`src/rtl/wb_scoreboard_arbiter_pkg.sv`:
```
// rtl/wb_scoreboard_arbiter_pkg.sv - shared widths, grant encodings and FIFO entry type for the writeback arbiter
package wb_scoreboard_arbiter_pkg;

  localparam int REG_WIDTH = 32;
  localparam int IDX_WIDTH = 4;
  localparam int NUM_REGS  = 16;
  localparam int CNT_WIDTH = 3;
  localparam int PTR_WIDTH = 2;

  typedef logic [IDX_WIDTH-1:0] regIdx_t;
  typedef logic [REG_WIDTH-1:0] regData_t;

  typedef enum logic [1:0] {
    SRC_NONE = 2'd0,
    SRC_MEM  = 2'd1,
    SRC_FIFO = 2'd2,
    SRC_ALU  = 2'd3
  } wbSrc_t;

  typedef struct packed {
    regIdx_t  idx;
    regData_t data;
  } wbEntry_t;

endpackage

```
`src/rtl/wb_scoreboard_arbiter_if.sv`:
```
// rtl/wb_scoreboard_arbiter_if.sv - issue, writeback-source and register-file write signals of the arbiter
interface wb_scoreboard_arbiter_if;
  import wb_scoreboard_arbiter_pkg::*;

  logic                I_LOCK;
  logic                I_IssueValid;
  logic                I_IssueWritesReg;
  regIdx_t             I_IssueDestIdx;
  logic                I_Src1Used;
  logic                I_Src2Used;
  regIdx_t             I_Src1Idx;
  regIdx_t             I_Src2Idx;
  logic                O_DepStall;
  logic                I_AluWbValid;
  regIdx_t             I_AluWbIdx;
  regData_t            I_AluWbData;
  logic                I_MemWbValid;
  regIdx_t             I_MemWbIdx;
  regData_t            I_MemWbData;
  logic                O_WriteBackEnable;
  regIdx_t             O_WriteBackRegIdx;
  regData_t            O_WriteBackData;
  logic [NUM_REGS-1:0] O_BusyVec;

  modport master (
    output I_LOCK, I_IssueValid, I_IssueWritesReg, I_IssueDestIdx,
    output I_Src1Used, I_Src2Used, I_Src1Idx, I_Src2Idx,
    output I_AluWbValid, I_AluWbIdx, I_AluWbData,
    output I_MemWbValid, I_MemWbIdx, I_MemWbData,
    input  O_DepStall, O_WriteBackEnable, O_WriteBackRegIdx, O_WriteBackData, O_BusyVec
  );

  modport slave (
    input  I_LOCK, I_IssueValid, I_IssueWritesReg, I_IssueDestIdx,
    input  I_Src1Used, I_Src2Used, I_Src1Idx, I_Src2Idx,
    input  I_AluWbValid, I_AluWbIdx, I_AluWbData,
    input  I_MemWbValid, I_MemWbIdx, I_MemWbData,
    output O_DepStall, O_WriteBackEnable, O_WriteBackRegIdx, O_WriteBackData, O_BusyVec
  );

endinterface

```
`src/rtl/wb_alu_buffer.sv`:
```
// rtl/wb_alu_buffer.sv - small FIFO holding ALU results that lost writeback arbitration
module wb_alu_buffer
  import wb_scoreboard_arbiter_pkg::*;
#(
  parameter int DEPTH = 2
) (
  input  logic                 clk,
  input  logic                 rstN,
  input  logic                 pushValid,
  input  wbEntry_t             pushEntry,
  input  logic                 popReady,
  output wbEntry_t             headEntry,
  output logic [CNT_WIDTH-1:0] count,
  output logic                 full,
  output logic                 empty
);

  wbEntry_t             mem [DEPTH];
  logic [PTR_WIDTH-1:0] wrPtr;
  logic [PTR_WIDTH-1:0] rdPtr;
  logic                 doPush;
  logic                 doPop;

  assign full      = (count == CNT_WIDTH'(DEPTH));
  assign empty     = (count == '0);
  assign doPop     = popReady && !empty;
  // A full buffer still accepts a push when the head leaves on the same edge.
  assign doPush    = pushValid && (!full || doPop);
  assign headEntry = mem[rdPtr];

  always_ff @(posedge clk) begin
    if (doPush) begin
      mem[wrPtr] <= pushEntry;
    end
  end

  always_ff @(posedge clk or negedge rstN) begin
    if (!rstN) begin
      wrPtr <= '0;
      rdPtr <= '0;
      count <= '0;
    end else begin
      if (doPush) begin
        wrPtr <= (wrPtr == PTR_WIDTH'(DEPTH - 1)) ? '0 : wrPtr + 1'b1;
      end
      if (doPop) begin
        rdPtr <= (rdPtr == PTR_WIDTH'(DEPTH - 1)) ? '0 : rdPtr + 1'b1;
      end
      if (doPush && !doPop && !full) begin
        count <= count + 1'b1;
      end else if (doPop && !doPush && !empty) begin
        count <= count - 1'b1;
      end
    end
  end

endmodule

```
`src/rtl/wb_scoreboard_arbiter.sv`:
```
// rtl/wb_scoreboard_arbiter.sv - register-file write arbiter (MEM > FIFO > ALU) with busy scoreboard and dependency stall
// Optional macro WB_SCOREBOARD_BYPASS_EN: registers written on this edge are not considered busy for stall.
module wb_scoreboard_arbiter
  import wb_scoreboard_arbiter_pkg::*;
#(
  parameter int ALU_BUF_DEPTH = 2,
  parameter int STALL_THRESH  = 1
) (
  input logic                    I_CLOCK,
  input logic                    I_RESET_N,
  wb_scoreboard_arbiter_if.slave wb
);

  wbSrc_t               grant;
  wbEntry_t             grantEntry;
  wbEntry_t             fifoHead;
  logic [CNT_WIDTH-1:0] fifoCount;
  logic                 fifoFull;
  logic                 fifoEmpty;
  logic                 fifoPush;
  logic                 fifoPop;
  logic [NUM_REGS-1:0]  busyVec;
  logic [NUM_REGS-1:0]  busyView;
  logic [NUM_REGS-1:0]  clearMask;
  logic [NUM_REGS-1:0]  setMask;
  logic                 depStall;
  logic                 wbEnableQ;
  regIdx_t              wbIdxQ;
  regData_t             wbDataQ;

  always_comb begin
    grant      = SRC_NONE;
    grantEntry = '{idx: wb.I_AluWbIdx, data: wb.I_AluWbData};
    if (wb.I_LOCK) begin
      if (wb.I_MemWbValid) begin
        grant      = SRC_MEM;
        grantEntry = '{idx: wb.I_MemWbIdx, data: wb.I_MemWbData};
      end else if (!fifoEmpty) begin
        grant      = SRC_FIFO;
        grantEntry = fifoHead;
      end else if (wb.I_AluWbValid) begin
        grant      = SRC_ALU;
      end
    end
  end

  assign fifoPush = wb.I_LOCK && wb.I_AluWbValid && (grant != SRC_ALU);
  assign fifoPop  = (grant == SRC_FIFO);

  wb_alu_buffer #(.DEPTH(ALU_BUF_DEPTH)) aluBuffer (
    .clk       (I_CLOCK),
    .rstN      (I_RESET_N),
    .pushValid (fifoPush),
    .pushEntry ('{idx: wb.I_AluWbIdx, data: wb.I_AluWbData}),
    .popReady  (fifoPop),
    .headEntry (fifoHead),
    .count     (fifoCount),
    .full      (fifoFull),
    .empty     (fifoEmpty)
  );

  always_comb begin
    clearMask = '0;
    if (grant != SRC_NONE) begin
      clearMask[grantEntry.idx] = 1'b1;
    end
  end

`ifdef WB_SCOREBOARD_BYPASS_EN
  assign busyView = busyVec & ~clearMask;
`else
  assign busyView = busyVec;
`endif

  assign depStall = wb.I_LOCK && wb.I_IssueValid &&
                    ((wb.I_Src1Used && busyView[wb.I_Src1Idx]) ||
                     (wb.I_Src2Used && busyView[wb.I_Src2Idx]) ||
                     (wb.I_IssueWritesReg && busyView[wb.I_IssueDestIdx]) ||
                     (32'(fifoCount) >= STALL_THRESH));

  always_comb begin
    setMask = '0;
    if (wb.I_LOCK && wb.I_IssueValid && wb.I_IssueWritesReg && !depStall) begin
      setMask[wb.I_IssueDestIdx] = 1'b1;
    end
  end

  // Set is OR'd in after clear so a same-index collision leaves the register busy.
  always_ff @(posedge I_CLOCK or negedge I_RESET_N) begin
    if (!I_RESET_N) begin
      busyVec   <= '0;
      wbEnableQ <= 1'b0;
      wbIdxQ    <= '0;
      wbDataQ   <= '0;
    end else if (!wb.I_LOCK) begin
      wbEnableQ <= 1'b0;
    end else begin
      busyVec   <= (busyVec & ~clearMask) | setMask;
      wbEnableQ <= (grant != SRC_NONE);
      if (grant != SRC_NONE) begin
        wbIdxQ  <= grantEntry.idx;
        wbDataQ <= grantEntry.data;
      end
    end
  end

  assign wb.O_DepStall        = depStall;
  assign wb.O_WriteBackEnable = wbEnableQ && wb.I_LOCK;
  assign wb.O_WriteBackRegIdx = wbIdxQ;
  assign wb.O_WriteBackData   = wbDataQ;
  assign wb.O_BusyVec         = busyVec;

  aluBufferOverflow: assert property (@(posedge I_CLOCK) disable iff (!I_RESET_N)
    !(fifoPush && fifoFull && !fifoPop));

endmodule

```
`src/flat_wrapper.sv`:
```
// flat-port wrapper written by rule: the top's interface ports become plain ports
module wb_scoreboard_arbiter_flat import wb_scoreboard_arbiter_pkg::*;
#(
  parameter int ALU_BUF_DEPTH = 2,
  parameter int STALL_THRESH  = 1
)
  (I_CLOCK, I_RESET_N, wb_I_LOCK, wb_I_IssueValid, wb_I_IssueWritesReg, wb_I_IssueDestIdx, wb_I_Src1Used, wb_I_Src2Used, wb_I_Src1Idx, wb_I_Src2Idx, wb_I_AluWbValid, wb_I_AluWbIdx, wb_I_AluWbData, wb_I_MemWbValid, wb_I_MemWbIdx, wb_I_MemWbData, wb_O_DepStall, wb_O_WriteBackEnable, wb_O_WriteBackRegIdx, wb_O_WriteBackData, wb_O_BusyVec);
  wb_scoreboard_arbiter_if wb_i ();
  input logic I_CLOCK;
  input logic I_RESET_N;
  input wire logic [$bits(wb_i.I_LOCK)-1:0] wb_I_LOCK;
  input wire logic [$bits(wb_i.I_IssueValid)-1:0] wb_I_IssueValid;
  input wire logic [$bits(wb_i.I_IssueWritesReg)-1:0] wb_I_IssueWritesReg;
  input wire logic [$bits(wb_i.I_IssueDestIdx)-1:0] wb_I_IssueDestIdx;
  input wire logic [$bits(wb_i.I_Src1Used)-1:0] wb_I_Src1Used;
  input wire logic [$bits(wb_i.I_Src2Used)-1:0] wb_I_Src2Used;
  input wire logic [$bits(wb_i.I_Src1Idx)-1:0] wb_I_Src1Idx;
  input wire logic [$bits(wb_i.I_Src2Idx)-1:0] wb_I_Src2Idx;
  input wire logic [$bits(wb_i.I_AluWbValid)-1:0] wb_I_AluWbValid;
  input wire logic [$bits(wb_i.I_AluWbIdx)-1:0] wb_I_AluWbIdx;
  input wire logic [$bits(wb_i.I_AluWbData)-1:0] wb_I_AluWbData;
  input wire logic [$bits(wb_i.I_MemWbValid)-1:0] wb_I_MemWbValid;
  input wire logic [$bits(wb_i.I_MemWbIdx)-1:0] wb_I_MemWbIdx;
  input wire logic [$bits(wb_i.I_MemWbData)-1:0] wb_I_MemWbData;
  output wire logic [$bits(wb_i.O_DepStall)-1:0] wb_O_DepStall;
  output wire logic [$bits(wb_i.O_WriteBackEnable)-1:0] wb_O_WriteBackEnable;
  output wire logic [$bits(wb_i.O_WriteBackRegIdx)-1:0] wb_O_WriteBackRegIdx;
  output wire logic [$bits(wb_i.O_WriteBackData)-1:0] wb_O_WriteBackData;
  output wire logic [$bits(wb_i.O_BusyVec)-1:0] wb_O_BusyVec;
  assign wb_i.I_LOCK = wb_I_LOCK;
  assign wb_i.I_IssueValid = wb_I_IssueValid;
  assign wb_i.I_IssueWritesReg = wb_I_IssueWritesReg;
  assign wb_i.I_IssueDestIdx = wb_I_IssueDestIdx;
  assign wb_i.I_Src1Used = wb_I_Src1Used;
  assign wb_i.I_Src2Used = wb_I_Src2Used;
  assign wb_i.I_Src1Idx = wb_I_Src1Idx;
  assign wb_i.I_Src2Idx = wb_I_Src2Idx;
  assign wb_i.I_AluWbValid = wb_I_AluWbValid;
  assign wb_i.I_AluWbIdx = wb_I_AluWbIdx;
  assign wb_i.I_AluWbData = wb_I_AluWbData;
  assign wb_i.I_MemWbValid = wb_I_MemWbValid;
  assign wb_i.I_MemWbIdx = wb_I_MemWbIdx;
  assign wb_i.I_MemWbData = wb_I_MemWbData;
  assign wb_O_DepStall = wb_i.O_DepStall;
  assign wb_O_WriteBackEnable = wb_i.O_WriteBackEnable;
  assign wb_O_WriteBackRegIdx = wb_i.O_WriteBackRegIdx;
  assign wb_O_WriteBackData = wb_i.O_WriteBackData;
  assign wb_O_BusyVec = wb_i.O_BusyVec;
  wb_scoreboard_arbiter #(.ALU_BUF_DEPTH(ALU_BUF_DEPTH), .STALL_THRESH(STALL_THRESH)) u_core (.I_CLOCK(I_CLOCK), .I_RESET_N(I_RESET_N), .wb(wb_i));
endmodule
```
`config.mk`:
```
export PLATFORM = asap7
export DESIGN_NAME = wb_scoreboard_arbiter_flat
export DESIGN_NICKNAME = d
export VERILOG_FILES = /design/src/rtl/wb_scoreboard_arbiter_pkg.sv /design/src/rtl/wb_scoreboard_arbiter_if.sv /design/src/rtl/wb_alu_buffer.sv /design/src/rtl/wb_scoreboard_arbiter.sv /design/src/flat_wrapper.sv
export SDC_FILE = /design/constraint.sdc
export NUM_CORES = 1
export LEC_CHECK = 0
export BUFFER_PORTS_ARGS = -buffer_cell BUFx3_ASAP7_75t_R
export CORE_ASPECT_RATIO = 1.4
export CORE_MARGIN = 1
export CORE_UTILIZATION = 52
export CORNER = WC
export DETAILED_ROUTE_END_ITERATION = 12
export HOLD_SLACK_MARGIN = 5.0
export PLACE_DENSITY = 0.85
export SLEW_MARGIN = 20
export SYNTH_ARGS = -nofsm -noshare
export SYNTH_HDL_FRONTEND = slang
export SYNTH_SLANG_ARGS = --single-unit
```
`constraint.sdc`:
```
# times in ps, capacitances in fF
create_clock -name I_CLOCK -period 433 [get_ports I_CLOCK]
set_clock_uncertainty 10 [all_clocks]
set_input_delay 0 -clock I_CLOCK [delete_from_list [all_inputs] [get_ports I_CLOCK]]
set_output_delay 0 -clock I_CLOCK [all_outputs]
set_load 2 [all_outputs]
```
Yosys cells after proc, flatten, opt, wreduce, memory -nomap -nowiden --
Memories as Yosys holds them, arrays and structs flattened. Cells that the tools add are included.
Storage, ports and cells: output and inout port bits 54, memories 1, memory bits (writable) 72, logic and storage cells 84, register bits 60
Memories:
- u_core.aluBuffer.mem | words 2, bits a word 36, read ports 1, clocked after memory_dff 0, write ports 1, line wb_alu_buffer.sv:18 | wbEntry_t mem [DEPTH];
Operators by class: bitwise operators 3, mux-type cells 26, reductions and logical operators 31, order comparisons 7, equal/unequal tests 5, add/sub/neg operators 4
Operators with widths (count):
- $mux W36 | 3
- $mux W16 | 2
- $lt A4 B5 Y1 const B | 4
- $logic_and A1 B1 Y1 | 18
- $and A16 B16 Y16 | 1
- $not A16 Y16 | 1
- $or A16 B16 Y16 | 1
- $bmux W1 S4 | 3
- $mux W2 | 6
- $demux W1 S4 | 2
- $ge A4 B1 Y1 const B | 2
- $mux W1 | 8
- $mux W3 | 2
- $logic_not A1 Y1 | 5
- $add A2 B1 Y2 const B | 2
- $eq A2 B1 Y1 const B | 2
- $logic_or A1 B1 Y1 | 4
- $reduce_bool A2 Y1 | 2
- $add A3 B1 Y3 const B | 1
- $eq A3 B2 Y1 const B | 1
- $ge A3 B1 Y1 const B | 1
- $logic_not A3 Y1 | 1
- $sub A3 B1 Y3 const B | 1
- $eq A2 B2 Y1 const B | 1
- other kinds (2) | 2

Logic depth before layout (Yosys ltp) --
word-level depth 13, gate-level depth with buffers 10

Modules after synthesis --
A second synthesis with hierarchy kept.
Unflattened totals: cell total of the unflattened synthesis 879, area, all modules 110.298 um^2
Modules (own cells, without submodules):
- wb_scoreboard_arbiter | cells each 490, area an instance 60.099 um^2, sequential area each 20.091 um^2, instances 1
- wb_alu_buffer | cells each 389, area an instance 50.199 um^2, sequential area each 22.891 um^2, instances 1

Worst setup path after synthesis --
OpenSTA, ideal clock, no wires.
path type register to register, start point register u_core.aluBuffer.count[1], end point register u_core.busyVec[15], in the netlist u_core.wb.O_BusyVec[15], required time 387.1 ps, slack -26.4 ps, data arrival time 413.5 ps, library setup time 35.9 ps, stages on the path, launching flop included 7, period minus slack after synthesis 459.4 ps, path through DFFASRHQNx1 -> AND3x1 -> BUFx3 -> AND4x1 -> INVx1 -> OR5x1 -> NAND2x1
Between the ends: cells in the longest elaborated chain, start to end 12, elaborated cells on any way between the ends 23
RTL lines:
- start, declared | line wb_alu_buffer.sv:13 | output logic [CNT_WIDTH-1:0] count,
- start signal, assigned | line wb_alu_buffer.sv:50 | count <= count + 1'b1;
- start signal, assigned | line wb_alu_buffer.sv:52 | count <= count - 1'b1;
- $logic_not A3 Y1 | line wb_alu_buffer.sv:25 | assign empty = (count == '0);
- $mux W36 | line wb_scoreboard_arbiter.sv:38 | end else if (!fifoEmpty) begin
- $mux W36 | line wb_scoreboard_arbiter.sv:35 | if (wb.I_MemWbValid) begin
- $mux W36 | line wb_scoreboard_arbiter.sv:34 | if (wb.I_LOCK) begin
- $lt A4 B5 Y1 (implied by the code) or $ge A4 B1 Y1 (tied branches) | line wb_scoreboard_arbiter.sv:65 | clearMask[grantEntry.idx] = 1'b1;
- $logic_and A1 B1 Y1 (implied by the code) | line wb_scoreboard_arbiter.sv:65
- $mux W1 (implied by the code) | line wb_scoreboard_arbiter.sv:65
- $demux W1 S4 | line wb_scoreboard_arbiter.sv:65
- $mux W16 | line wb_scoreboard_arbiter.sv:64 | if (grant != SRC_NONE) begin
- $not A16 Y16 | line wb_scoreboard_arbiter.sv:98 | busyVec <= (busyVec & ~clearMask) | setMask;
- $and A16 B16 Y16 | line wb_scoreboard_arbiter.sv:98
- $or A16 B16 Y16 (*) | line wb_scoreboard_arbiter.sv:98
- end signal, assigned | line wb_scoreboard_arbiter.sv:98
- end, declared | line wb_scoreboard_arbiter.sv:22 | logic [NUM_REGS-1:0] busyVec;
Mark *: on every way between the ends. The rest lies on a longest branch, timed or not. A chain may end at the register's enable or synchronous reset.

Final worst setup path --
start point register u_core.busyVec[1], in the netlist u_core.wb.O_BusyVec[1], end point output port wb_O_DepStall
Between the ends: cells in the longest elaborated chain, start to end 7, elaborated cells on any way between the ends 13
RTL lines:
- $bmux W1 S4, on equally long branches | line wb_scoreboard_arbiter.sv:76, wb_scoreboard_arbiter.sv:77
- $mux W1, on equally long branches | line wb_scoreboard_arbiter.sv:76, wb_scoreboard_arbiter.sv:77
- $logic_and A1 B1 Y1, on equally long branches | line wb_scoreboard_arbiter.sv:76, wb_scoreboard_arbiter.sv:77
- $logic_or A1 B1 Y1 | line wb_scoreboard_arbiter.sv:76 | ((wb.I_Src1Used && busyView[wb.I_Src1Idx]) ||
- $logic_or A1 B1 Y1 (*) | line wb_scoreboard_arbiter.sv:77 | (wb.I_Src2Used && busyView[wb.I_Src2Idx]) ||
- $logic_or A1 B1 Y1 (*) | line wb_scoreboard_arbiter.sv:78 | (wb.I_IssueWritesReg && busyView[wb.I_IssueDestIdx]) ||
- $logic_and A1 B1 Y1 (*) | line wb_scoreboard_arbiter.sv:75 | assign depStall = wb.I_LOCK && wb.I_IssueValid &&
- end, declared | line flat_wrapper.sv:25 | output wire logic [$bits(wb_i.O_DepStall)-1:0] wb_O_DepStall;
Mark *: on every way between the ends. The rest lies on a longest branch, timed or not. The select of a mux whose other input is x is not followed.

==> run summary <==
HP Class = in -> reg
DRT Pass-1 Iters = 6
Largest net degree at the start of global routing = 45
DRC violations left = 0
DR vias/cell = 7.540
Antenna viol nets, final = 0
Layout fillers = 541
Leak Pwr = 1985 nW
First-pass GRT wire length = 4902 µm
NumNets Final = 1474
Hold Fails Final Rpt = 0
Finished Layout Cells = 1518
Final min period = 543.4 ps
Mapped Avg Cell Area = 0.1292 µm²
Worst-Skew Late Latency = 126 ps
Worst-path fanout max = 3
Chip height = 18.85 µm
Share of cells above drive strength 1 = 55.67%
Ant. Diodes = 0
M4 WL = 593 µm
Worst VDD drop = 0.005009 V
Power Density = 11820 nW/µm²
Reg clk slew, reported paths = 27 ps
Cell Rows = 62
Status = complete, but fails checks
Unrepaired setup endpoints after global routing = yes
Synth cell count leaders = AO21x1, INVx1, NOR2x1
Setup violations, final = 103
Total grt overflow = 0
Post-Route WL = 4125 µm
CTS Buffer Depth = 2
Crit path arrival time = 533 ps
Crit path launch type = register
Post-DP HPWL = 1815 µm
Fin crit share = 125.5%
Worst slew pin tran = 253.9 ps
CTS tree = done
H-Tree Depth = 4
Io pins = 147
I/O Buffers = 146
Mapped Cells = 816
M3 WL = 2222 µm
Post-synth ARST share = 44.62%
# clock sinks = 130
Max Cap Viol = 0
Total placed cells including tap cells = 1148
Tot GR Track Use = 14.55%
Die area = 264.5 µm²
Gpl congestion = 0.5901
Ys flop type = DFFHQNx1
Crit end category = primary output
Yosys reg bits = 130
Synthesis warning total = 1
Netlist cell types = 41
Slew Limit Fails = 0
Critical Path RT = 423 ps
Yosys top cell area share = 20.86%
Die width = 14.03 µm
Synth area leaders = DFFASRHQNx1, DFFHQNx1, AO21x1, NOR2x1, AND2x2
Mapped Area = 105.4 µm²
Vias in the first global route = 9780
CTS buffer count = 17
Fin worst setup slack = -110.4 ps
CTS root buf = BUFx4
Setup CP Type = reg -> out
Most frequent cell after synthesis = AO21x1
Area growth, synth to finish = 55.03%
Setup slack at placement = -4.873 ps
Starting DRT DRC Count = 295
Failing checks = negative setup slack
Area leader, netlist = DFFASRHQNx1
M2 wire length = 1039 µm
Starting Density = 52.53%
Peak Freq = 1.840 GHz
Vias = 11445
WL per Instance = 2.717 µm
Power, Total = 0.001932 W
Rel. slew slack = 20.65%
Core area = 200.7 µm²
Sequential element share of the synthesized area = 40.77%
==> metal layers <==
metal | track usage [%] | share of wire, % | vias to the layer above
M2 | 26.79 | 25 | 5838
M5 | 5.249 | 6.5 | 2
M7 | 0 | 0 | -
M3 | 34.29 | 54 | 1474
M4 | 3.528 | 14 | 263
M6 | 0 | 0.024 | 0
M1 | - | - | 3868
==> per-stage QoR <==
step,area (µm²),utilization [%],setup TNS [ps],hold slack (ps)
global route,163.4,81.44,-2910,2.394
finish,163.4,81.44,-2621,5.329
CTS,150.5,74.99,-478.4,-37.93
detailed placement,125.3,62.42,-25.87,24.48
floorplan,108.3,-,-235.7,-38.25
global placement,125.3,62.42,0,24.77
==> final cells by class <==
class,count,area [µm²],area share (%)
Tap cell,124,3.616,2.213
Clock inverter,11,1.473,0.9011
Multi-Input combinational cell,549,58.35,35.70
Inverter,86,3.835,2.346
Sequential cell,130,42.98,26.30
Timing Repair Buffer,539,46.12,28.22
Tie cell,58,2.537,1.552
Clock buffer,21,4.520,2.766
==> path summary, 6_finish.rpt <==
path                                               start  cells past startpoint  slack, ps                       endpoint
setup reg to reg               u_core.aluBuffer.count[1]                      9        -44    u_core.aluBuffer.mem[0][23]
max in group asynchronous                      I_RESET_N                      7        268        u_core.wb.O_BusyVec[12]
hold reg to reg            u_core.wb.O_WriteBackData[17]                      1         78  u_core.wb.O_WriteBackData[17]
setup / recovery                  u_core.wb.O_BusyVec[1]                      8       -110                  wb_O_DepStall
min in group asynchronous                      I_RESET_N                      7          6  u_core.wb.O_WriteBackData[28]
hold / removal                        wb_I_MemWbData[25]                      7          5  u_core.wb.O_WriteBackData[25]
==> critical path, stage by stage, from the launching register on <==
cell and delay [ps]:
DFFASRHQNx1 89, BUFx3 37, NAND2x1 14, OA211x2 56, AO21x1 34, OA211x2 51
OR3x1 46, OA211x2 52, BUFx6f 29
==> flip-flops by register name, indices dropped and copies added, names as in the netlist <==
| register | flops |
|---|---|
| u_core.aluBuffer.rdPtr | 1 |
| u_core.wb.O_WriteBackRegIdx | 4 |
| u_core.aluBuffer.count | 3 |
| u_core.wb.O_WriteBackData | 32 |
| u_core.aluBuffer.mem | 72 |
| u_core.aluBuffer.wrPtr | 1 |
| u_core.wb.O_BusyVec | 16 |
| u_core.wbEnableQ | 1 |
==> cell usage in the layout (no fill, tap or decap), types with 4 or more instances in the layout <==
cell type / n
OR4x1: 6
BUFx3: 167
NAND2x1: 44
BUFx2: 332
BUFx12f: 15
OA211x2: 29
DFFASRHQNx1: 58
BUFx10: 18
OR2x2: 5
OR3x1: 34
INVx1: 82
NOR2x1: 21
AOI21x1: 30
AOI22x1: 20
DFFHQNx1: 72
AND2x2: 59
OAI21x1: 9
OA21x2: 13
NOR2x2: 62
OR5x1: 9
AO21x1: 139
AND3x1: 23
AND2x4: 4
BUFx4: 7
OA222x2: 8
BUFx6f: 14
TIEHIx1: 58
==> where the power goes <==
group	internal (W)	switching, W
logic	0.000528	0.000451
clock network	0.000184	0.000136
registers	0.000498	0.000132
==> cells by family after synthesis <==
| logic type | synth area share [%] |
|---|---|
| other | 0.04149 |
| DFF | 40.77 |
| xor gates and xnor gates | 0.4564 |
| and+or+nand+nor | 23.89 |
| AOI/OAI and AO/OA | 26.60 |
| buffers and inverters | 8.243 |
==> what timing repair did <==
action / in CTS / in global routing
endpoints found under the hold margin: 188 / 54
hold buffers: 240 / 57
gates resized for setup: 18 / 121
gates cloned: 1 / 18
endpoints found under the setup margin: 21 / 115
pin swaps: 16 / 16
setup buffers: 15 / 8
(Power assumes the default switching activity.)
